This design was run with modified .lib files in place of the original ASAP7 PDK's. Gate delays, capacitances and power were changed (see the excerpt below), so these are not the results of the original ASAP7. The PDK's .lef, .gds and wire RC files are unchanged.

### src/rtl/mips_pkg.sv
// rtl/mips_pkg.sv - shared encodings for the multicycle MIPS controller
package mips_pkg;

  // Controller states; encodings 12-15 are unused and recover to FETCH
  typedef enum logic [3:0] {
    S_FETCH  = 4'd0,
    S_DECODE = 4'd1,
    S_MEMADR = 4'd2,
    S_MEMRD  = 4'd3,
    S_MEMWB  = 4'd4,
    S_MEMWR  = 4'd5,
    S_EXEC   = 4'd6,
    S_ALUWB  = 4'd7,
    S_BRANCH = 4'd8,
    S_IEXEC  = 4'd9,
    S_IWB    = 4'd10,
    S_JUMP   = 4'd11
  } state_t;

  // Opcodes (instr[31:26])
  localparam logic [5:0] OP_RTYPE = 6'b000000;
  localparam logic [5:0] OP_LW    = 6'b100011;
  localparam logic [5:0] OP_SW    = 6'b101011;
  localparam logic [5:0] OP_BEQ   = 6'b000100;
  localparam logic [5:0] OP_ADDI  = 6'b001000;
  localparam logic [5:0] OP_SLTI  = 6'b001010;
  localparam logic [5:0] OP_ORI   = 6'b001101;
  localparam logic [5:0] OP_J     = 6'b000010;

  // R-type function codes (instr[5:0])
  localparam logic [5:0] F_ADD = 6'b100000;
  localparam logic [5:0] F_SUB = 6'b100010;
  localparam logic [5:0] F_AND = 6'b100100;
  localparam logic [5:0] F_OR  = 6'b100101;
  localparam logic [5:0] F_SLT = 6'b101010;

  // How the ALU operation is chosen
  typedef enum logic [1:0] {
    ALUOP_ADD   = 2'b00,
    ALUOP_SUB   = 2'b01,
    ALUOP_FUNCT = 2'b10,
    ALUOP_IMM   = 2'b11
  } aluop_t;

  // ALU B-operand select
  localparam logic [1:0] SRCB_REG   = 2'b00;
  localparam logic [1:0] SRCB_FOUR  = 2'b01;
  localparam logic [1:0] SRCB_IMM   = 2'b10;
  localparam logic [1:0] SRCB_BRIMM = 2'b11;

  // Next-PC source select
  localparam logic [1:0] PCSRC_ALU    = 2'b00;
  localparam logic [1:0] PCSRC_ALUOUT = 2'b01;
  localparam logic [1:0] PCSRC_JUMP   = 2'b10;

  // ALU control codes
  localparam logic [2:0] ALU_AND = 3'b000;
  localparam logic [2:0] ALU_OR  = 3'b001;
  localparam logic [2:0] ALU_ADD = 3'b010;
  localparam logic [2:0] ALU_SUB = 3'b110;
  localparam logic [2:0] ALU_SLT = 3'b111;

  // True for the R-type function codes the datapath implements
  function automatic logic funct_supported(input logic [5:0] f);
    return (f == F_ADD) || (f == F_SUB) || (f == F_AND) ||
           (f == F_OR)  || (f == F_SLT);
  endfunction

endpackage

### src/rtl/mips_aludec.sv
// rtl/mips_aludec.sv - ALU control decode from aluop, opcode and funct
module mips_aludec
  import mips_pkg::*;
(
  input  aluop_t      aluop,
  input  logic [5:0]  op,
  input  logic [5:0]  funct,
  output logic [2:0]  alucontrol
);

  // Unknown funct or opcode falls back to add so the datapath stays defined
  always_comb begin
    alucontrol = ALU_ADD;
    case (aluop)
      ALUOP_ADD: alucontrol = ALU_ADD;
      ALUOP_SUB: alucontrol = ALU_SUB;
      ALUOP_FUNCT: begin
        case (funct)
          F_ADD:   alucontrol = ALU_ADD;
          F_SUB:   alucontrol = ALU_SUB;
          F_AND:   alucontrol = ALU_AND;
          F_OR:    alucontrol = ALU_OR;
          F_SLT:   alucontrol = ALU_SLT;
          default: alucontrol = ALU_ADD;
        endcase
      end
      ALUOP_IMM: begin
        case (op)
          OP_ADDI: alucontrol = ALU_ADD;
          OP_SLTI: alucontrol = ALU_SLT;
          OP_ORI:  alucontrol = ALU_OR;
          default: alucontrol = ALU_ADD;
        endcase
      end
      default: alucontrol = ALU_ADD;
    endcase
  end

endmodule

### src/rtl/mips_multicycle_ctrl.sv
// rtl/mips_multicycle_ctrl.sv - Moore FSM controller for the multicycle MIPS datapath
module mips_multicycle_ctrl
  import mips_pkg::*;
(
  input  logic        clk,
  input  logic        reset,
  input  logic [5:0]  op,
  input  logic [5:0]  funct,
  input  logic        zero,
  output logic        pcen,
  output logic        iord,
  output logic        irwrite,
  output logic        memwrite,
  output logic        regwrite,
  output logic        regdst,
  output logic        memtoreg,
  output logic        alusrca,
  output logic [1:0]  alusrcb,
  output logic [1:0]  pcsrc,
  output logic [2:0]  alucontrol,
  output logic        immzext,
  output logic        illegal,
  output logic [3:0]  state
);

  state_t state_q, state_d;
  aluop_t aluop;
  logic   pcwrite, branch, irw, memw, regw;

  // State register; reset abandons any instruction in flight
  always_ff @(posedge clk) begin
    if (reset) state_q <= S_FETCH;
    else       state_q <= state_d;
  end

  // Next-state and per-state control decode
  always_comb begin
    state_d  = S_FETCH;
    pcwrite  = 1'b0;
    branch   = 1'b0;
    iord     = 1'b0;
    irw      = 1'b0;
    memw     = 1'b0;
    regw     = 1'b0;
    regdst   = 1'b0;
    memtoreg = 1'b0;
    alusrca  = 1'b0;
    alusrcb  = SRCB_REG;
    pcsrc    = PCSRC_ALU;
    aluop    = ALUOP_ADD;
    immzext  = 1'b0;
    illegal  = 1'b0;
    case (state_q)
      S_FETCH: begin
        alusrcb = SRCB_FOUR;
        irw     = 1'b1;
        pcwrite = 1'b1;
        state_d = S_DECODE;
      end
      S_DECODE: begin
        alusrcb = SRCB_BRIMM;
        case (op)
          OP_LW, OP_SW:             state_d = S_MEMADR;
          OP_BEQ:                   state_d = S_BRANCH;
          OP_ADDI, OP_SLTI, OP_ORI: state_d = S_IEXEC;
          OP_J:                     state_d = S_JUMP;
          OP_RTYPE: begin
            // Unknown funct is flagged but still runs as an add
            state_d = S_EXEC;
            illegal = ~funct_supported(funct);
          end
          default: begin
            state_d = S_FETCH;
            illegal = 1'b1;
          end
        endcase
      end
      S_MEMADR: begin
        alusrca = 1'b1;
        alusrcb = SRCB_IMM;
        state_d = (op == OP_SW) ? S_MEMWR : S_MEMRD;
      end
      S_MEMRD: begin
        iord    = 1'b1;
        state_d = S_MEMWB;
      end
      S_MEMWB: begin
        memtoreg = 1'b1;
        regw     = 1'b1;
      end
      S_MEMWR: begin
        iord = 1'b1;
        memw = 1'b1;
      end
      S_EXEC: begin
        alusrca = 1'b1;
        aluop   = ALUOP_FUNCT;
        state_d = S_ALUWB;
      end
      S_ALUWB: begin
        regdst = 1'b1;
        regw   = 1'b1;
      end
      S_BRANCH: begin
        alusrca = 1'b1;
        aluop   = ALUOP_SUB;
        pcsrc   = PCSRC_ALUOUT;
        branch  = 1'b1;
      end
      S_IEXEC: begin
        alusrca = 1'b1;
        alusrcb = SRCB_IMM;
        aluop   = ALUOP_IMM;
        immzext = (op == OP_ORI);
        state_d = S_IWB;
      end
      S_IWB: begin
        regw = 1'b1;
      end
      S_JUMP: begin
        pcsrc   = PCSRC_JUMP;
        pcwrite = 1'b1;
      end
      default: state_d = S_FETCH;
    endcase
  end

  // Architectural write strobes are suppressed while reset is held
  always_comb begin
    pcen     = (pcwrite | (branch & zero)) & ~reset;
    irwrite  = irw & ~reset;
    memwrite = memw & ~reset;
    regwrite = regw & ~reset;
    state    = state_q;
  end

  mips_aludec u_aludec (
    .aluop      (aluop),
    .op         (op),
    .funct      (funct),
    .alucontrol (alucontrol)
  );

endmodule

### config.mk
export PLATFORM = asap7
export DESIGN_NAME = mips_multicycle_ctrl
export DESIGN_NICKNAME = d
export VERILOG_FILES = /design/src/rtl/mips_pkg.sv /design/src/rtl/mips_aludec.sv /design/src/rtl/mips_multicycle_ctrl.sv
export SDC_FILE = /design/constraint.sdc
export NUM_CORES = 1
export LEC_CHECK = 0
export ABC_AREA = 0
export BC_NLDM_LIB_FILES = /design/modified/asap7sc7p5t_AO_RVT_FF_nldm_211120.lib /design/modified/asap7sc7p5t_INVBUF_RVT_FF_nldm_220122.lib /design/modified/asap7sc7p5t_OA_RVT_FF_nldm_211120.lib /design/modified/asap7sc7p5t_SIMPLE_RVT_FF_nldm_211120.lib /design/modified/asap7sc7p5t_SEQ_RVT_FF_nldm_220123.lib
export BUFFER_PORTS_ARGS = -buffer_cell BUFx2_ASAP7_75t_R
export CORE_UTILIZATION = 44
export CORNER = BC
export CTS_CLUSTER_SIZE = 40
export DETAILED_ROUTE_END_ITERATION = 8
export HOLD_SLACK_MARGIN = 15.0
export PLACE_DENSITY = 0.77
export SLEW_MARGIN = 20
export SYNTH_ARGS = -nofsm -noshare
export SYNTH_HDL_FRONTEND = slang
export SYNTH_SLANG_ARGS = --single-unit
### constraint.sdc
# times in ps, capacitances in fF
create_clock -name clk -period 210 [get_ports clk]
set_input_delay 42 -clock clk [delete_from_list [all_inputs] [get_ports clk]]
set_output_delay 42 -clock clk [all_outputs]
set_load 10 [all_outputs]
### asap7_excerpts/config.mk
# From asap7/config.mk (excerpt)
# The design's config.mk overrides what is set with ?=.
export DONT_USE_CELLS          = *x1p*_ASAP7* *xp*_ASAP7*
export DONT_USE_CELLS          += SDF* ICG*
export MIN_ROUTING_LAYER       ?= M2
export MIN_CLK_ROUTING_LAYER   ?= M4
export MAX_ROUTING_LAYER       ?= M7
### asap7_excerpts/tech.lef
# From asap7/lef/asap7_tech_1x_201209.lef (excerpt)
LAYER M2
  TYPE ROUTING ;
  DIRECTION HORIZONTAL ;
  WIDTH 0.018 ;
  PITCH 0.045 0.036 ;
END M2
LAYER M3
  TYPE ROUTING ;
  DIRECTION VERTICAL ;
  PITCH 0.036 ;
  WIDTH 0.018 ;
END M3
LAYER M4
  TYPE ROUTING ;
  DIRECTION HORIZONTAL ;
  PITCH 0.048 ;
  WIDTH 0.024 ;
END M4
LAYER M5
  TYPE ROUTING ;
  DIRECTION VERTICAL ;
  PITCH 0.048 ;
  WIDTH 0.024 ;
END M5
LAYER M6
  TYPE ROUTING ;
  DIRECTION HORIZONTAL ;
  PITCH 0.064 ;
  WIDTH 0.032 ;
END M6
LAYER M7
  TYPE ROUTING ;
  DIRECTION VERTICAL ;
  PITCH 0.064 ;
  WIDTH 0.032 ;
  TYPE ROUTING ;
  DIRECTION VERTICAL ;
END M7
# From asap7/lef/asap7sc7p5t_28_R_1x_220121a.lef (excerpt)
SITE asap7sc7p5t
  CLASS CORE ;
  SIZE 0.054 BY 0.270 ;
END asap7sc7p5t
### asap7_excerpts/setRC.tcl
# From asap7/setRC.tcl (excerpt)
# kohm/um and fF/um, for estimates until the routed wires are extracted.
set_layer_rc -layer M2 -resistance 4.62311E-02 -capacitance 1.84542E-01
set_layer_rc -layer M3 -resistance 3.63251E-02 -capacitance 1.53955E-01
set_layer_rc -layer M4 -resistance 2.03083E-02 -capacitance 1.89434E-01
set_layer_rc -layer M5 -resistance 1.93005E-02 -capacitance 1.71593E-01
set_layer_rc -layer M6 -resistance 1.18619E-02 -capacitance 1.76146E-01
set_layer_rc -layer M7 -resistance 1.25311E-02 -capacitance 1.47030E-01
set_wire_rc -signal -resistance 3.23151E-02 -capacitance 1.73323E-01
set_wire_rc -clock -resistance 5.13971E-02 -capacitance 1.44549E-01
### asap7_excerpts/modified/cells.lib
/* modified .lib (not the original values) */
/* An excerpt, not the whole library; the values are the modified ones that the flow read. Cells:
   for some kinds of gate, the type with the most total area after synthesis (run 1). Some cells of
   the worst setup path after synthesis (run 1) are included. Some of that path's arcs have their
   delay table, with only the index points near the path's slews and loads. Of an arc's conditions,
   only those that set its delay on the path are kept. The other tables are samples, cut to their
   first index points. All files have the units and conditions of the first. Everything else is left
   out. */
/* /design/modified/asap7sc7p5t_AO_RVT_FF_nldm_211120.lib (modified) */
library (asap7sc7p5t_AO_RVT_FF_nldm_211120) {
  delay_model : table_lookup;
  capacitive_load_unit (1,ff);
  leakage_power_unit : "1pW";
  time_unit : "1ps";
  voltage_unit : "1V";
  input_threshold_pct_fall : 50;
  input_threshold_pct_rise : 50;
  nom_voltage : 0.77;
  output_threshold_pct_fall : 50;
  output_threshold_pct_rise : 50;
  slew_lower_threshold_pct_fall : 10;
  slew_lower_threshold_pct_rise : 10;
  slew_upper_threshold_pct_fall : 90;
  slew_upper_threshold_pct_rise : 90;
  lu_table_template (delay_template_7x7_x1) {
    variable_1 : input_net_transition;
    variable_2 : total_output_net_capacitance;
  }
  cell (AO21x1_ASAP7_75t_R) {
    area : 0.08748;
    leakage_power () {
      value : 107.44;
    }
    pin (Y) {
      direction : output;
      function : "(A1 * A2) + (B)";
      timing () {
        related_pin : "A2";
        timing_sense : positive_unate;
        timing_type : combinational;
        cell_rise (delay_template_7x7_x1) {
          index_1 ("5, 10, 20");
          index_2 ("2.88, 5.76, 11.52, 23.04");
          values ( \
            "17.7914, 25.1031, 39.4786, 68.1452", \
            "19.1057, 26.4222, 40.8062, 69.469", \
            "21.2475, 28.5138, 42.8855, 71.5445" \
          );
        }
      }
    }
    pin (A1) {
      direction : input;
      capacitance : 0.725409;
    }
    pin (A2) {
      direction : input;
      capacitance : 0.741982;
    }
    pin (B) {
      direction : input;
      capacitance : 0.742322;
    }
  }
  cell (AO32x1_ASAP7_75t_R) {
    area : 0.11664;
    pin (Y) {
      direction : output;
      function : "(A1 * A2 * A3) + (B1 * B2)";
      timing () {
        related_pin : "B1";
        timing_sense : positive_unate;
        timing_type : combinational;
        when : "(A1 * A2 * !A3 * B2)";
        cell_rise (delay_template_7x7_x1) {
          index_1 ("40, 80, 160, 320");
          index_2 ("0.72, 1.44");
          values ( \
            "23.8331, 26.5261", \
            "29.016, 31.8115", \
            "35.5614, 38.6448", \
            "43.4291, 46.9524" \
          );
        }
      }
    }
    pin (A1) {
      direction : input;
      capacitance : 0.650442;
    }
    pin (A2) {
      direction : input;
      capacitance : 0.549592;
    }
    pin (A3) {
      direction : input;
      capacitance : 0.605414;
    }
    pin (B1) {
      direction : input;
      capacitance : 0.568514;
    }
    pin (B2) {
      direction : input;
      capacitance : 0.518414;
    }
  }
}
/* /design/modified/asap7sc7p5t_INVBUF_RVT_FF_nldm_220122.lib (modified) */
library (asap7sc7p5t_INVBUF_RVT_FF_nldm_211120) {
  lu_table_template (delay_template_7x7_x1) {
    variable_1 : input_net_transition;
    variable_2 : total_output_net_capacitance;
  }
  cell (BUFx6f_ASAP7_75t_R) {
    area : 0.1458;
    leakage_power () {
      value : 177.432;
    }
    pin (Y) {
      direction : output;
      function : "A";
      timing () {
        related_pin : "A";
        timing_sense : positive_unate;
        timing_type : combinational;
        cell_rise (delay_template_7x7_x1) {
          index_1 ("5, 10");
          index_2 ("2.88, 5.76");
          values ( \
            "11.9622, 13.7798", \
            "13.6481, 15.4565" \
          );
        }
      }
    }
    pin (A) {
      direction : input;
      capacitance : 1.31983;
    }
  }
  cell (INVx1_ASAP7_75t_R) {
    area : 0.04374;
    leakage_power () {
      value : 44.358;
    }
    pin (Y) {
      direction : output;
      function : "!A";
    }
    pin (A) {
      direction : input;
      capacitance : 0.69739;
    }
  }
  cell (INVx2_ASAP7_75t_R) {
    area : 0.05832;
    pin (Y) {
      direction : output;
      function : "!A";
      timing () {
        related_pin : "A";
        timing_sense : negative_unate;
        timing_type : combinational;
        cell_rise (delay_template_7x7_x1) {
          index_1 ("40, 80");
          index_2 ("11.52, 23.04, 46.08");
          values ( \
            "29.4331, 44.3336, 73.6661", \
            "39.6318, 57.6606, 87.253" \
          );
        }
      }
    }
    pin (A) {
      direction : input;
      capacitance : 1.34686;
    }
  }
}
/* /design/modified/asap7sc7p5t_OA_RVT_FF_nldm_211120.lib (modified) */
library (asap7sc7p5t_OA_RVT_FF_nldm_211120) {
  lu_table_template (delay_template_7x7_x1) {
    variable_1 : input_net_transition;
    variable_2 : total_output_net_capacitance;
  }
  power_lut_template (power_template_7x7_x1) {
    variable_1 : input_transition_time;
    variable_2 : total_output_net_capacitance;
  }
  cell (OA21x2_ASAP7_75t_R) {
    area : 0.10206;
    leakage_power () {
      value : 85.243;
    }
    pin (Y) {
      direction : output;
      function : "(A1 * B) + (A2 * B)";
      timing () {
        related_pin : "A1";
        timing_sense : positive_unate;
        timing_type : combinational;
        cell_rise (delay_template_7x7_x1) {
          index_1 ("5, 10");
          index_2 ("1.44, 2.88, 5.76");
          values ( \
            "17.3581, 20.1666, 24.9774", \
            "18.9801, 21.7892, 26.5962" \
          );
        }
      }
      internal_power () {
        related_pin : "B";
        when : "(!A1 * A2)";
        rise_power (power_template_7x7_x1) {
          index_1 ("5, 10");
          index_2 ("1.44, 2.88, 5.76");
          values ( \
            "0.168036, 0.175812, 0.184478", \
            "0.16347, 0.17073, 0.179856" \
          );
        }
      }
    }
    pin (A1) {
      direction : input;
      capacitance : 0.51942;
    }
    pin (A2) {
      direction : input;
      capacitance : 0.544732;
    }
    pin (B) {
      direction : input;
      capacitance : 0.53451;
    }
  }
}
/* /design/modified/asap7sc7p5t_SIMPLE_RVT_FF_nldm_211120.lib (modified) */
library (asap7sc7p5t_SIMPLE_RVT_FF_nldm_250407) {
  lu_table_template (delay_template_7x7) {
    variable_1 : input_net_transition;
    variable_2 : total_output_net_capacitance;
  }
  power_lut_template (power_template_7x7) {
    variable_1 : input_transition_time;
    variable_2 : total_output_net_capacitance;
  }
  cell (AND4x1_ASAP7_75t_R) {
    area : 0.10206;
    cell_leakage_power : 46.8537;
    leakage_power () {
      value : 46.8537;
    }
    pin (Y) {
      direction : output;
      function : "(A * B * C * D)";
      timing () {
        related_pin : "B";
        timing_sense : positive_unate;
        timing_type : combinational;
        cell_rise (delay_template_7x7) {
          index_1 ("40, 80, 160");
          index_2 ("5.76, 11.52");
          values ( \
            "49.1909, 67.1341", \
            "54.6631, 72.8402", \
            "62.9543, 81.088" \
          );
        }
      }
      internal_power () {
        related_pin : "D";
        rise_power (power_template_7x7) {
          index_1 ("5, 10");
          index_2 ("0.72, 1.44, 2.88");
          values ( \
            "0.29746, 0.303095, 0.312392", \
            "0.289815, 0.295342, 0.304264" \
          );
        }
      }
    }
    pin (A) {
      direction : input;
      capacitance : 0.604983;
    }
    pin (B) {
      direction : input;
      capacitance : 0.56475;
    }
    pin (C) {
      direction : input;
      capacitance : 0.563142;
    }
    pin (D) {
      direction : input;
      capacitance : 0.579652;
    }
  }
  cell (NAND3x1_ASAP7_75t_R) {
    area : 0.16038;
    cell_leakage_power : 122.263;
    leakage_power () {
      value : 122.263;
    }
    pin (Y) {
      direction : output;
      function : "(!A) + (!B) + (!C)";
      timing () {
        related_pin : "A";
        timing_sense : negative_unate;
        timing_type : combinational;
        cell_rise (delay_template_7x7) {
          index_1 ("5, 10");
          index_2 ("0.72, 1.44");
          values ( \
            "6.48795, 8.45093", \
            "7.94338, 9.85921" \
          );
        }
      }
    }
    pin (A) {
      direction : input;
      capacitance : 1.13654;
    }
    pin (B) {
      direction : input;
      capacitance : 1.10557;
    }
    pin (C) {
      direction : input;
      capacitance : 1.06673;
    }
  }
  cell (NOR2x1_ASAP7_75t_R) {
    area : 0.08748;
    cell_leakage_power : 50.0015;
    leakage_power () {
      value : 50.0015;
    }
    pin (Y) {
      direction : output;
      function : "(!A * !B)";
      timing () {
        related_pin : "A";
        timing_sense : negative_unate;
        timing_type : combinational;
        cell_rise (delay_template_7x7) {
          index_1 ("5, 10");
          index_2 ("0.72, 1.44");
          values ( \
            "7.2763, 9.30214", \
            "8.58328, 10.6738" \
          );
        }
      }
    }
    pin (A) {
      direction : input;
      capacitance : 0.99139;
    }
    pin (B) {
      direction : input;
      capacitance : 1.00481;
    }
  }
  cell (OR3x1_ASAP7_75t_R) {
    area : 0.08748;
    cell_leakage_power : 49.5086;
    leakage_power () {
      value : 49.5086;
    }
    pin (Y) {
      direction : output;
      function : "(A) + (B) + (C)";
      timing () {
        related_pin : "A";
        timing_sense : positive_unate;
        timing_type : combinational;
        cell_rise (delay_template_7x7) {
          index_1 ("5, 10");
          index_2 ("0.72, 1.44, 2.88");
          values ( \
            "9.88567, 11.9454, 15.8061", \
            "11.2783, 13.3406, 17.2088" \
          );
        }
      }
    }
    pin (A) {
      direction : input;
      capacitance : 0.634084;
    }
    pin (B) {
      direction : input;
      capacitance : 0.594791;
    }
    pin (C) {
      direction : input;
      capacitance : 0.62688;
    }
  }
  cell (XOR2x2_ASAP7_75t_R) {
    area : 0.16038;
    cell_leakage_power : 167.183;
    leakage_power () {
      value : 167.183;
    }
    pin (Y) {
      direction : output;
      function : "(A * !B) + (!A * B)";
      timing () {
        related_pin : "A";
        timing_sense : non_unate;
        timing_type : combinational;
        cell_rise (delay_template_7x7) {
          index_1 ("5, 10");
          index_2 ("1.44, 2.88, 5.76");
          values ( \
            "30.2775, 33.666, 39.4344", \
            "32.2007, 35.5947, 41.3619" \
          );
        }
      }
    }
    pin (A) {
      direction : input;
      capacitance : 0.836494;
    }
    pin (B) {
      direction : input;
      capacitance : 0.908662;
    }
  }
}
/* /design/modified/asap7sc7p5t_SEQ_RVT_FF_nldm_220123.lib (modified) */
library (asap7sc7p5t_SEQ_RVT_FF_nldm_220123) {
  lu_table_template (delay_template_7x7) {
    variable_1 : input_net_transition;
    variable_2 : total_output_net_capacitance;
  }
  power_lut_template (passive_power_template_7x1) {
    variable_1 : input_transition_time;
  }
  cell (DFFHQNx1_ASAP7_75t_R) {
    area : 0.2916;
    leakage_power () {
      value : 129.6;
    }
    pin (QN) {
      direction : output;
      function : "IQN";
      timing () {
        related_pin : "CLK";
        timing_sense : non_unate;
        timing_type : rising_edge;
        cell_fall (delay_template_7x7) {
          index_1 ("5, 10, 20");
          index_2 ("1.44, 2.88, 5.76, 11.52");
          values ( \
            "59.4097, 68.9987, 83.7063, 108.237", \
            "61.9464, 71.5377, 86.2436, 110.75", \
            "66.4549, 76.0361, 90.7469, 115.304" \
          );
        }
      }
    }
    pin (CLK) {
      direction : input;
      capacitance : 0.579431;
      internal_power () {
        when : "(!D * !QN)";
        fall_power (passive_power_template_7x1) {
          index_1 ("5, 10");
          values ( \
            "0.59125, 0.586477" \
          );
        }
      }
    }
    pin (D) {
      direction : input;
      capacitance : 0.689698;
    }
    ff (IQN,IQNN) {
      clocked_on : "CLK";
      next_state : "!D";
    }
  }
}
(results with the modified .lib)
# Word-level counts from Yosys, hierarchy flattened
# Cells that the tools add are included.
# W data, S select, Z words.
word_totals:
  ram_bits: 0
  memories: 0
  wordCells: 71
  regBits: 4
  output_inout_bits: 21
  input_bits: 15
  romBits: 0
  latch_bits: 0
classes:
  shift: 0
  n_mul: 0
  n_bitwise: 8
  muxes: 21
  add_sub_neg: 0
  reduce_logical: 15
  eq_ne: 26
  n_lt_le_gt_ge: 0
  div: 0
ops:
  columns: ["op", "n"]
  rows:
  - ["$eq A6 B6 Y1 const B", 7]
  - ["$pmux W3 S4", 2]
  - ["$pmux W4 S6", 1]
  - ["$pmux W4 S5", 1]
  - ["$eq A6 B4 Y1 const B", 3]
  - ["$eq A4 B3 Y1 const B", 4]
  - ["$eq A4 B4 Y1 const B", 4]
  - ["$pmux W2 S3", 2]
  - ["$mux W1", 11]
  - ["$eq A4 B2 Y1 const B", 2]
  - ["$reduce_or A2 Y1", 4]
  - ["$reduce_or A7 Y1", 1]
  - ["$eq A6 B2 Y1 const B", 1]
  - ["$eq A6 B3 Y1 const B", 1]
  - ["$logic_not A6 Y1", 1]
  - ["$pmux W3 S2", 1]
  - ["$reduce_or A3 Y1", 2]
  - ["$and A1 B1 Y1", 5]
  - ["$eq A2 B2 Y1 const B", 2]
  - ["$eq A4 B1 Y1 const B", 1]
  - ["$logic_not A4 Y1", 1]
  - ["$logic_or A1 B1 Y1", 4]
  - ["$pmux W2 S2", 1]
  - ["$reduce_or A4 Y1", 1]
  - ["6 further kinds", 7]

# Logic depth before layout (Yosys ltp)
# Gate-level depths: netlist (run 1).
depth:
  ltp_word: 8
  ltp_mapped: 6
  ltp_nobuf: 4

# By module
# Synthesis (run 1) repeated with hierarchy kept, for this count alone.
unflattened:
  hier_cells: 111
  area_unflattened_um2: 11.372
modules_own_cells:
  columns: ["mod", "seq_area_each_um2", "cells_per_inst", "n_inst", "area_per_inst_um2"]
  rows:
  - ["mips_multicycle_ctrl", 1.166, 92, 1, 9.579]
  - ["mips_aludec", 0.000, 19, 1, 1.793]

# Worst setup path before layout (run 1)
# No wires, ideal clock.
synth_path:
  kind: "reg-to-output"
  from: "reg state_q[3] (netlist: state[3])"
  to: "out pcen"
  n_path_buf: 0
  arrival_time_ps: 237.0
  required_time_ps: 168.0
  setup_slack_ps: -69.0
  path_stages_with_launch: 5
  path_cell_list: "DFFHQNx1 > INVx2 > AND4x1 > AO32x1 > AO21x1"
synth_via:
  elab_chain_cells: 5
  elab_cells_between_ends: 9
  cone_classes: "eq/ne (2); mux (2); bitwise (3); reduce/logical (2)"
synth_lines:
  columns: ["element", "line", "text"]
  rows:
  - ["start, declared", "mips_multicycle_ctrl.sv:26", "state_t state_q, state_d;"]
  - ["start signal, assigned", "mips_multicycle_ctrl.sv:33", "else state_q <= state_d;"]
  - ["$eq A4 B4 Y1 or $logic_not A4 Y1 (tied branches)", "mips_multicycle_ctrl.sv:53", "case (state_q)"]
  - ["$reduce_or A2 Y1 (no source line) or $mux W1 (tied branches)", null, null]
  - ["$mux W1 or $and A1 B1 Y1 (tied branches)", "mips_multicycle_ctrl.sv:53, mips_multicycle_ctrl.sv:130", null]
  - ["$or A1 B1 Y1 *", "mips_multicycle_ctrl.sv:130", "pcen = (pcwrite | (branch & zero)) & ~reset;"]
  - ["$and A1 B1 Y1 *", "mips_multicycle_ctrl.sv:130", null]
  - ["end, declared", "mips_multicycle_ctrl.sv:10", "output logic pcen,"]
# Every way passes the cells marked *; elsewhere a longest branch is shown, timed or not.

# Worst setup path after layout (run 1)
layout_path:
  from: "reg state_q[2] (netlist: state[2])"
  to: "out alucontrol[0]"
layout_via:
  elab_chain_cells: 4
  elab_cells_between_ends: 9
  cone_classes: "eq/ne (6); mux (2); reduce/logical (1)"
layout_lines:
  columns: ["element", "line", "text"]
  rows:
  - ["$eq A4 B4 Y1 or $eq A4 B3 Y1 (tied branches)", "mips_multicycle_ctrl.sv:53", null]
  - ["$pmux W2 S3 *", "mips_multicycle_ctrl.sv:53", null]
  - ["$eq A2 B2 Y1, or another cell as far along", "mips_aludec.sv:14", "case (aluop)"]
  - ["$pmux W3 S4 *", "mips_aludec.sv:14", null]
  - ["end, declared", "mips_multicycle_ctrl.sv:20", "output logic [2:0] alucontrol,"]
# Marked as above.

# The excerpt's cells in the synthesized netlist (run 1)
synth_cells_by_type:
  columns: ["lib_cell", "n", "total_area_um2"]
  rows:
  - ["DFFHQNx1", 4, 1.166]
  - ["AND4x1", 7, 0.714]
  - ["OA21x2", 7, 0.714]
  - ["NOR2x1", 8, 0.700]
  - ["OR3x1", 6, 0.525]
  - ["BUFx6f", 3, 0.437]
  - ["AO21x1", 4, 0.350]
  - ["NAND3x1", 2, 0.321]
  - ["INVx1", 7, 0.306]
  - ["INVx2", 3, 0.175]
  - ["XOR2x2", 1, 0.160]
  - ["AO32x1", 1, 0.117]
  - ["other types (22)", 45, 4.986]
  - ["total", 98, 10.673]

# Cell delays on the worst setup path before layout (run 1)
# No wires, ideal clock.
synth_path_start:
  kind: "reg-to-output"
  launch_clk_at_ps: 0.0
synth_arcs:
  columns: ["lib_cell", "arc", "edges", "in_slew_ps", "fanout", "load_cap_fF", "arc_delay_ps", "t_out_ps"]
  rows:
  - ["DFFHQNx1", "CLK -> QN", "rise -> fall", 0.0, 4, 3.34, 68.8, 68.8]
  - ["INVx2", "A -> Y", "fall -> rise", 44.6, 8, 14.28, 34.3, 103.1]
  - ["AND4x1", "B -> Y", "rise -> rise", 48.4, 3, 11.20, 67.3, 170.4]
  - ["AO32x1", "B1 -> Y", "rise -> rise", 81.7, 1, 0.74, 29.2, 199.6]
  - ["AO21x1", "A2 -> Y", "rise -> rise", 11.6, 1, 10.00, 37.3, 237.0]
synth_capture:
  arrival_time_ps: 237.0
  required_time_ps: 168.0
  setup_slack_ps: -69.0

(results with the modified .lib)
==> results.cfg, run 1 <==
[critical_path]
reg2reg_depth = 5
startpoint_type = flip-flop
cp-startpoint = state[2]
worstSetupEndpointType = output port
worstSetupPathType = flip-flop to output port
r2r-end = state[2]
crit_path_max_fanout = 4
arrival_ps = 231
endpoint = alucontrol[0]
r2r_setup_slack_ps = 0.4
worstPathRequired_ps = 168
reg2reg_from = state[2]

[synth]
synth_xor_area_share_pct = 1.503
synth_most_common_cell = NOR2x1
synth.distinct_cells = 34
synth_comb_area_leader = simple AND/OR/NAND/NOR gates
ys_warn_count = 1
synth_top_area_share_pct = 10.93
synth-simple-area-share_pct = 50.68
synthFlopType = DFFHQNx1
synthArstFlopShare_pct = 0
synthAdderAreaFrac_pct = 0
avgSynthCellArea_sq_um = 0.1089
synthesis.instances = 98
synth_top_area_cell = DFFHQNx1
synth_area_leaders = DFFHQNx1 11%, AND4x1 6.7%, OA21x2 6.7%
yosysSeqAreaShare_pct = 10.93
synth_compound_area_share_pct = 23.50
ys_seq_elements = 4
synth_nets = 113
synth_area_sq_um = 10.67
synth_common_cells = 8 x NOR2x1, 7 x AND3x1, 7 x AND4x1, 7 x INVx1, 7 x OA21x2

[floorplanning]
start_util_pct = 47.85
core_sq_um = 22.31
die_w_microns = 6.925
die_area_sq_um = 47.96
rows = 17
die_h_microns = 6.925
io_pins = 36

[run]
maxCapViolCount = 0

[clock_tree]
numCtsBuffers = 3
numClockSinks = 4
clk_latency_ps = 29
cts_root_buffer = BUFx2
tritoncts = done
clockBufferDepth = 2
ctsHoldBuffers = 0
clk_pin_slew_worst_paths_ps = 10
cts-htree-levels = 1

[sta]
holdWs_ps = 54.26
slew_headroom_pct = 85.17
fin_skew_ps = 1.982
max_freq_mhz = 3667
rsz0062_at_grt = true
hold_viol = 0
worst_slew_pin_slew_ps = 47.46
fin_crit_ps = 272.7
setup-tns-final_ps = -724.7
drv_slew = 0
setup_viol = 17
finalCritPeriodShare_pct = 129.8
setup_ws_ps = -62.68

[finish]
nNetsFinal = 179
drive_above_1_share_pct = 71.17
fin_cells = 197
diodes = 0
syn2layout_area_growth_pct = 78.41
nFillCells = 95
multi_input_area_sq_um = 8.690
regArea_sq_um = 1.181
final_area_sq_um = 19.04
fin_util_pct = 85.36
largest_register_ffs = 4

[power_and_ir_drop]
p_leak_nw = 12.73
irDropWorstVdd_mv = 3.304
power.total_uw = 141.4
power.density_mw_per_mm2 = 7427

[outcome]
status = finished with violations
violations = setup timing

[route]
dr.pass1.iters = 3
drc = 0
wl_microns = 381
wl_per_cell_microns = 1.934
vias = 1292
drt_iter0_markers = 28
antenna_left = 0
vias_per_cell = 6.558

[placed_design]
place_area_sq_um = 16.14
placed_cells = 186
port_buffers = 35
place_ws_ps = -30.45
hpwl_microns = 239.3
gp_congestion = 0.4780

[global_routing]
grt_max_degree = 13
grt_pass1_wl_microns = 573
grt-ovfl-total = 0
grt_pass1_vias = 1243
grt_use_total_pct = 9.210

[worst_hold_path]
hp-class = input pin to flip-flop
per-layer routing:
metal	share of wire (%)	wire length, microns	track usage [%]
M7	0	0	0
M6	0	0	0
M5	6.3	24	3.853
M4	10	40	3.602
M3	51	193	18.60
M2	32	122	18.75
worst min path at each step:
stage                from        to  slack (ps)  depth (start not counted)
CTS                 op[4]  state[2]          54                          4
floorplan           op[1]  state[2]          55                          3
global placement    op[1]  state[2]          85                          5
global route        op[4]  state[2]          55                          4
finish              op[4]  state[2]          54                          4
detailed placement  op[1]  state[2]          87                          5
worst max-delay path, cell delays in order, from the launching register on:
cell	delay, ps
DFFHQNx2	85
BUFx3	27
AND2x4	19
AND5x2	18
OR4x2	31
BUFx6f	18
report_power, final:
part           switching (mW)  internal, mW
combinational          0.0445        0.0356
clock                  0.0151        0.0214
sequential           0.000548        0.0243
final cells by class:
type | count | share of cell area, %
sequential | 4 | 6.202
multi-input combinational | 75 | 45.64
timing repair buffer | 69 | 38.13
clock buffer | 4 | 1.531
tap | 34 | 5.207
inverter | 11 | 3.292
logic make-up (layout without fill, tap and decap cells):
group | after synthesis | in the layout
XOR/XNOR | 1 | 1
AO/OA/AOI/OAI | 22 | 22
AND/OR/NAND/NOR | 52 | 52
buffers and inverters | 19 | 84
flip-flops | 4 | 4
layout by cell type (no fill, tap or decap), drive strengths merged:
cell type	synthesis	layout
AND4	9	9
AND3	7	7
XOR2	1	1
OA21	7	7
BUF	8	73
AO32	1	1
AO21	4	4
OR2	2	2
AOI22	1	1
NAND2	3	3
DFFHQN	4	4
NAND3	2	2
INV	11	11
OR5	1	1
OR4	2	2
OAI21	1	1
NOR3	1	1
OAI22	1	1
AND5	4	4
NOR2	9	9
AND2	6	6
OA211	5	5
AOI21	1	1
OA31	1	1
OR3	6	6
timing repair:
| action | CTS | global route |
|---|---|---|
| pin swaps | 14 | 9 |
| setup endpoints to repair | 19 | 21 |
| gates resized for setup | 62 | 12 |
| cloned | 1 | 1 |
| setup buffers | 3 | 3 |
No activity file was read; power rests on OpenSTA's default activity.
==> run 2, diff against run 1 <==
- CORE_MARGIN: unset -> 0.75
- CORE_UTILIZATION: 44 -> 34
- PLACE_DENSITY: 0.77 -> unset
(results with the modified .lib)
==> results.cfg, run 2 (same netlist as run 1, synthesis figures left out) <==
[critical_path]
worstSetupEndpointType = output port
r2r_setup_slack_ps = 0.09
startpoint_type = flip-flop
worstPathRequired_ps = 168
worstSetupPathType = flip-flop to output port
r2r-end = state[2]
reg2reg_depth = 5
arrival_ps = 223
reg2reg_from = state[2]
crit_path_max_fanout = 5

[sta]
drv_slew = 0
worst_slew_pin_slew_ps = 52.44
rsz0062_at_grt = true
fin_skew_ps = 2.567
hold_viol = 0
finalCritPeriodShare_pct = 126.4
setup_viol = 17
setup_ws_ps = -55.40
holdWs_ps = 51.88
fin_crit_ps = 265.4
max_freq_mhz = 3768
slew_headroom_pct = 83.61

[placed_design]
gp_congestion = 0.4619
hpwl_microns = 229.3
port_buffers = 35
place_ws_ps = -33.49
place_area_sq_um = 16.08

[clock_tree]
cts_root_buffer = BUFx2
clk_latency_ps = 29
tritoncts = done
clk_pin_slew_worst_paths_ps = 11
cts-htree-levels = 1
numClockSinks = 4
ctsHoldBuffers = 0
numCtsBuffers = 3
clockBufferDepth = 2

[global_routing]
grt_use_total_pct = 7.395
grt_max_degree = 11
grt-ovfl-total = 0
grt_pass1_wl_microns = 488
grt_pass1_vias = 1194

[floorplanning]
start_util_pct = 35.54
io_pins = 36
die_w_microns = 7.102
die_area_sq_um = 50.44
core_sq_um = 30.03
die_h_microns = 7.102
rows = 20

[worst_hold_path]
min_path_cells = 3
hp-start = reset
hp-class = input pin to flip-flop
min_to = state[3]

[finish]
syn2layout_area_growth_pct = 78.27
drive_above_1_share_pct = 70.81
diodes = 0
layout_commonest_cell = BUFx3
nNetsFinal = 177
final_area_sq_um = 19.03
fin_util_pct = 63.35
nFillCells = 163
final_cell_mix = 26 x BUFx3, 22 x BUFx6f, 20 x BUFx2, 7 x NOR2x1, 7 x OA21x2
largest_register_ffs = 4

[power_and_ir_drop]
power.density_mw_per_mm2 = 7257
power.total_uw = 138.1
p_leak_nw = 12.50
irDropWorstVdd_mv = 5.087

[run]
maxCapViolCount = 0

[route]
vias_per_cell = 5.915
dr.pass1.iters = 2
wl_per_cell_microns = 1.448
wl_microns = 291
drt_iter0_markers = 18
drc = 0
antenna_left = 0
vias = 1189

[outcome]
status = finished with violations
violations = setup timing
## run 2: cell count changes in the layout (fill, tap and decap cells not counted)
cell     before  now
BUFx6f       24   22
AND3x4        3    2
NAND2x2       0    1
BUFx3        27   26
BUFx12f       0    1
AND3x1        4    5
NAND2x1       3    2
INVx3         2    1
INVx2         2    3
## run 2: repair_timing
action / in CTS / in global routing
pin swaps: 9 / 12
setup endpoints to repair: 19 / 21
setup buffers: 5 / 2
gates cloned: 0 / 1
resized for setup: 65 / 9
## run 2: report_power, final
part | internal, mW | total, mW | switching [mW] | leakage, nW
logic | 0.0349 | 0.0767 | 0.0418 | 11.8
clock network | 0.0214 | 0.0361 | 0.0147 | 0.118
registers | 0.0243 | 0.0253 | 0.000991 | 0.600
## run 2: area by class of cell
class	count	area (sq um)	share of cell area, %
tap	40	1.166	6.130
clock buffer	4	0.2916	1.533
sequential	4	1.181	6.207
timing repair buffer	67	7.144	37.55
multi-input combinational	75	8.631	45.36
inverter	11	0.6124	3.218
## run 2: how the worst max path moves through the flow
stage,from,to,slack (ps),cells past startpoint
2_1_floorplan,state[3],pcen,-43,4
3_3_place_gp,state[2],alucontrol[0],-32,5
3_5_place_dp,state[2],alucontrol[0],-33,5
4_1_cts,state[2],alucontrol[0],-54,5
5_1_grt,state[2],alucontrol[0],-61,5
6_report,state[2],alucontrol[0],-55,5
## run 2: stage by stage
| step | cells | TNS (ps) |
|---|---|---|
| after global routing | 201 | -803.5 |
| final | 201 | -699.3 |
| after CTS | 199 | -640.6 |
| after floorplan | 98 | -254.4 |
| after global placement | 190 | -308.8 |
| after detailed placement | 190 | -328.6 |
## run 2: per-layer routing
metal | GRT usage, % | vias up | routed length (microns)
M7 | 0 | - | 0
M6 | 0 | 0 | 0
M5 | 2.087 | 0 | 15
M4 | 3.277 | 26 | 27
M3 | 16.12 | 70 | 146
M2 | 14.26 | 608 | 101
M1 | - | 485 | -
## run 2: critical path: stages, from the launching register on
cell and delay [ps]:
DFFHQNx2 84, INVx3 10, AND4x2 34, AND5x1 33
OR4x2 15, BUFx6f 16
==> run 3, diff against run 2 <==
- CORE_UTILIZATION: 34 -> 44
- PLACE_DENSITY: unset -> 0.77
(results with the modified .lib)
==> results.cfg, run 3 (same netlist as run 1, synthesis figures left out) <==
[finish]
final_cell_mix = 31 x BUFx3, 25 x BUFx6f, 20 x BUFx2, 7 x NOR2x1, 7 x OA21x2
syn2layout_area_growth_pct = 86.19
nNetsFinal = 184
layout_commonest_cell = BUFx3
largest_register_ffs = 4
diodes = 0
drive_above_1_share_pct = 72.62
fin_util_pct = 83.21

[critical_path]
worstSetupPathType = flip-flop to output port
worstPathRequired_ps = 168
startpoint_type = flip-flop
path_buf_inv = 3
crit_path_frequent_cell = BUFx6f
cpMaxStageDelayCell = DFFHQNx2
crit_path_max_fanout = 6
worstSetupEndpointType = output port
critical_path.top_delay_family = simple AND/OR/NAND/NOR gates
crit_chain = BUFx6f -> INVx3 -> AND4x2 -> AND5x1 -> OR4x2 -> BUFx6f
arrival_ps = 227
crit_path_max_incr_delay_ps = 70

[route]
vias = 1272
drt_iter0_markers = 21
drc = 0
wl_per_cell_microns = 1.632
wl_microns = 333
antenna_left = 0
dr.pass1.iters = 2
vias_per_cell = 6.235

[floorplanning]
io_pins = 36
core_sq_um = 23.88
die_w_microns = 6.425
start_util_pct = 44.69
die_area_sq_um = 41.28
die_h_microns = 6.425
rows = 18

[power_and_ir_drop]
p_leak_nw = 13.52
irDropWorstVdd_mv = 4.514
power.density_mw_per_mm2 = 7203
power.total_uw = 143.1

[clock_tree]
clockBufferDepth = 2
ctsHoldBuffers = 0
clk_latency_ps = 30
numClockSinks = 4
cts-htree-levels = 1
clk_pin_slew_worst_paths_ps = 12
cts_root_buffer = BUFx2
tritoncts = done
numCtsBuffers = 3

[sta]
max_freq_mhz = 3720
slew_headroom_pct = 85.35
drv_slew = 0
fin_skew_ps = 3.085
fin_crit_ps = 268.8
setup_ws_ps = -58.83
hold_viol = 0
finalCritPeriodShare_pct = 128.0
setup-tns-final_ps = -742.0
holdWs_ps = 51.05
setup_viol = 18
worst_slew_pin_slew_ps = 46.89
rsz0062_at_grt = true

[placed_design]
gp_congestion = 0.5018
hpwl_microns = 227.4
port_buffers = 35

[outcome]
violations = setup timing
status = finished with violations

[global_routing]
grt_max_degree = 10
grt_use_total_pct = 10.38
grt_pass1_vias = 1346
grt_pass1_wl_microns = 552
grt-ovfl-total = 0

[run]
maxCapViolCount = 0

[worst_hold_path]
hp-class = input pin to flip-flop
-- run 3: changes by cell type in the layout (fill, tap and decap cells not counted) --
cell,before,now
AND3x1,5,4
BUFx12f,1,2
AND2x4,3,2
BUFx4f,2,0
AND2x2,3,4
AND3x4,2,3
BUFx6f,22,25
BUFx3,26,31
-- run 3: final timing paths --
check / startpoint / endpoint / slack, ps / cells past startpoint
min: reset / state[3] / 51 / 3
max: state[2] / alucontrol[0] / -59 / 6
max reg2reg: state[2] / state[2] / 6 / 6
min reg2reg: state[3] / state[3] / 103 / 3
-- run 3: cell type report --
cell class                      count  area [sq um]
Fill cell                         100         4.010
Tap cell                           36         1.050
Timing Repair Buffer               74         8.048
Clock buffer                        4        0.2916
Inverter                           11        0.6124
Multi-Input combinational cell     75         8.690
Sequential cell                     4         1.181
-- run 3: tightest hold or removal path, cell delays in order --
cell	delay, ps
BUFx2	12
INVx1	11
OA211x2	31
-- run 3: power breakdown --
part           leakage [nW]  switching, mW  internal (mW)  total [mW]
clock                 0.118         0.0169         0.0214      0.0383
sequential            0.600       0.000340         0.0243      0.0246
combinational          12.8         0.0439         0.0364      0.0803
-- run 3: what timing repair did --
item,in CTS,in global routing
endpoints found under the hold margin,0,0
setup buffers,14,1
pin swaps,13,6
endpoints found under the setup margin,19,20
gates resized for setup,68,3
-- run 3: per-stage QoR --
stage	cells	worst slack, ps	area (sq um)
finish	204	-58.83	19.87
global route	204	-62.25	19.87
CTS	203	-55.11	19.60
detailed placement	185	-40.65	15.88
global placement	185	-38.07	15.88
floorplan	98	-43.47	11.02
-- run 3: routing by layer --
| layer | vias up | wire length [microns] | track usage [%] |
|---|---|---|---|
| M1 | 499 | - | - |
| M6 | 0 | 0 | 0 |
| M5 | 0 | 23 | 4.440 |
| M3 | 93 | 166 | 22.10 |
| M4 | 38 | 31 | 4.990 |
| M7 | - | 0 | 0 |
| M2 | 642 | 111 | 18.98 |
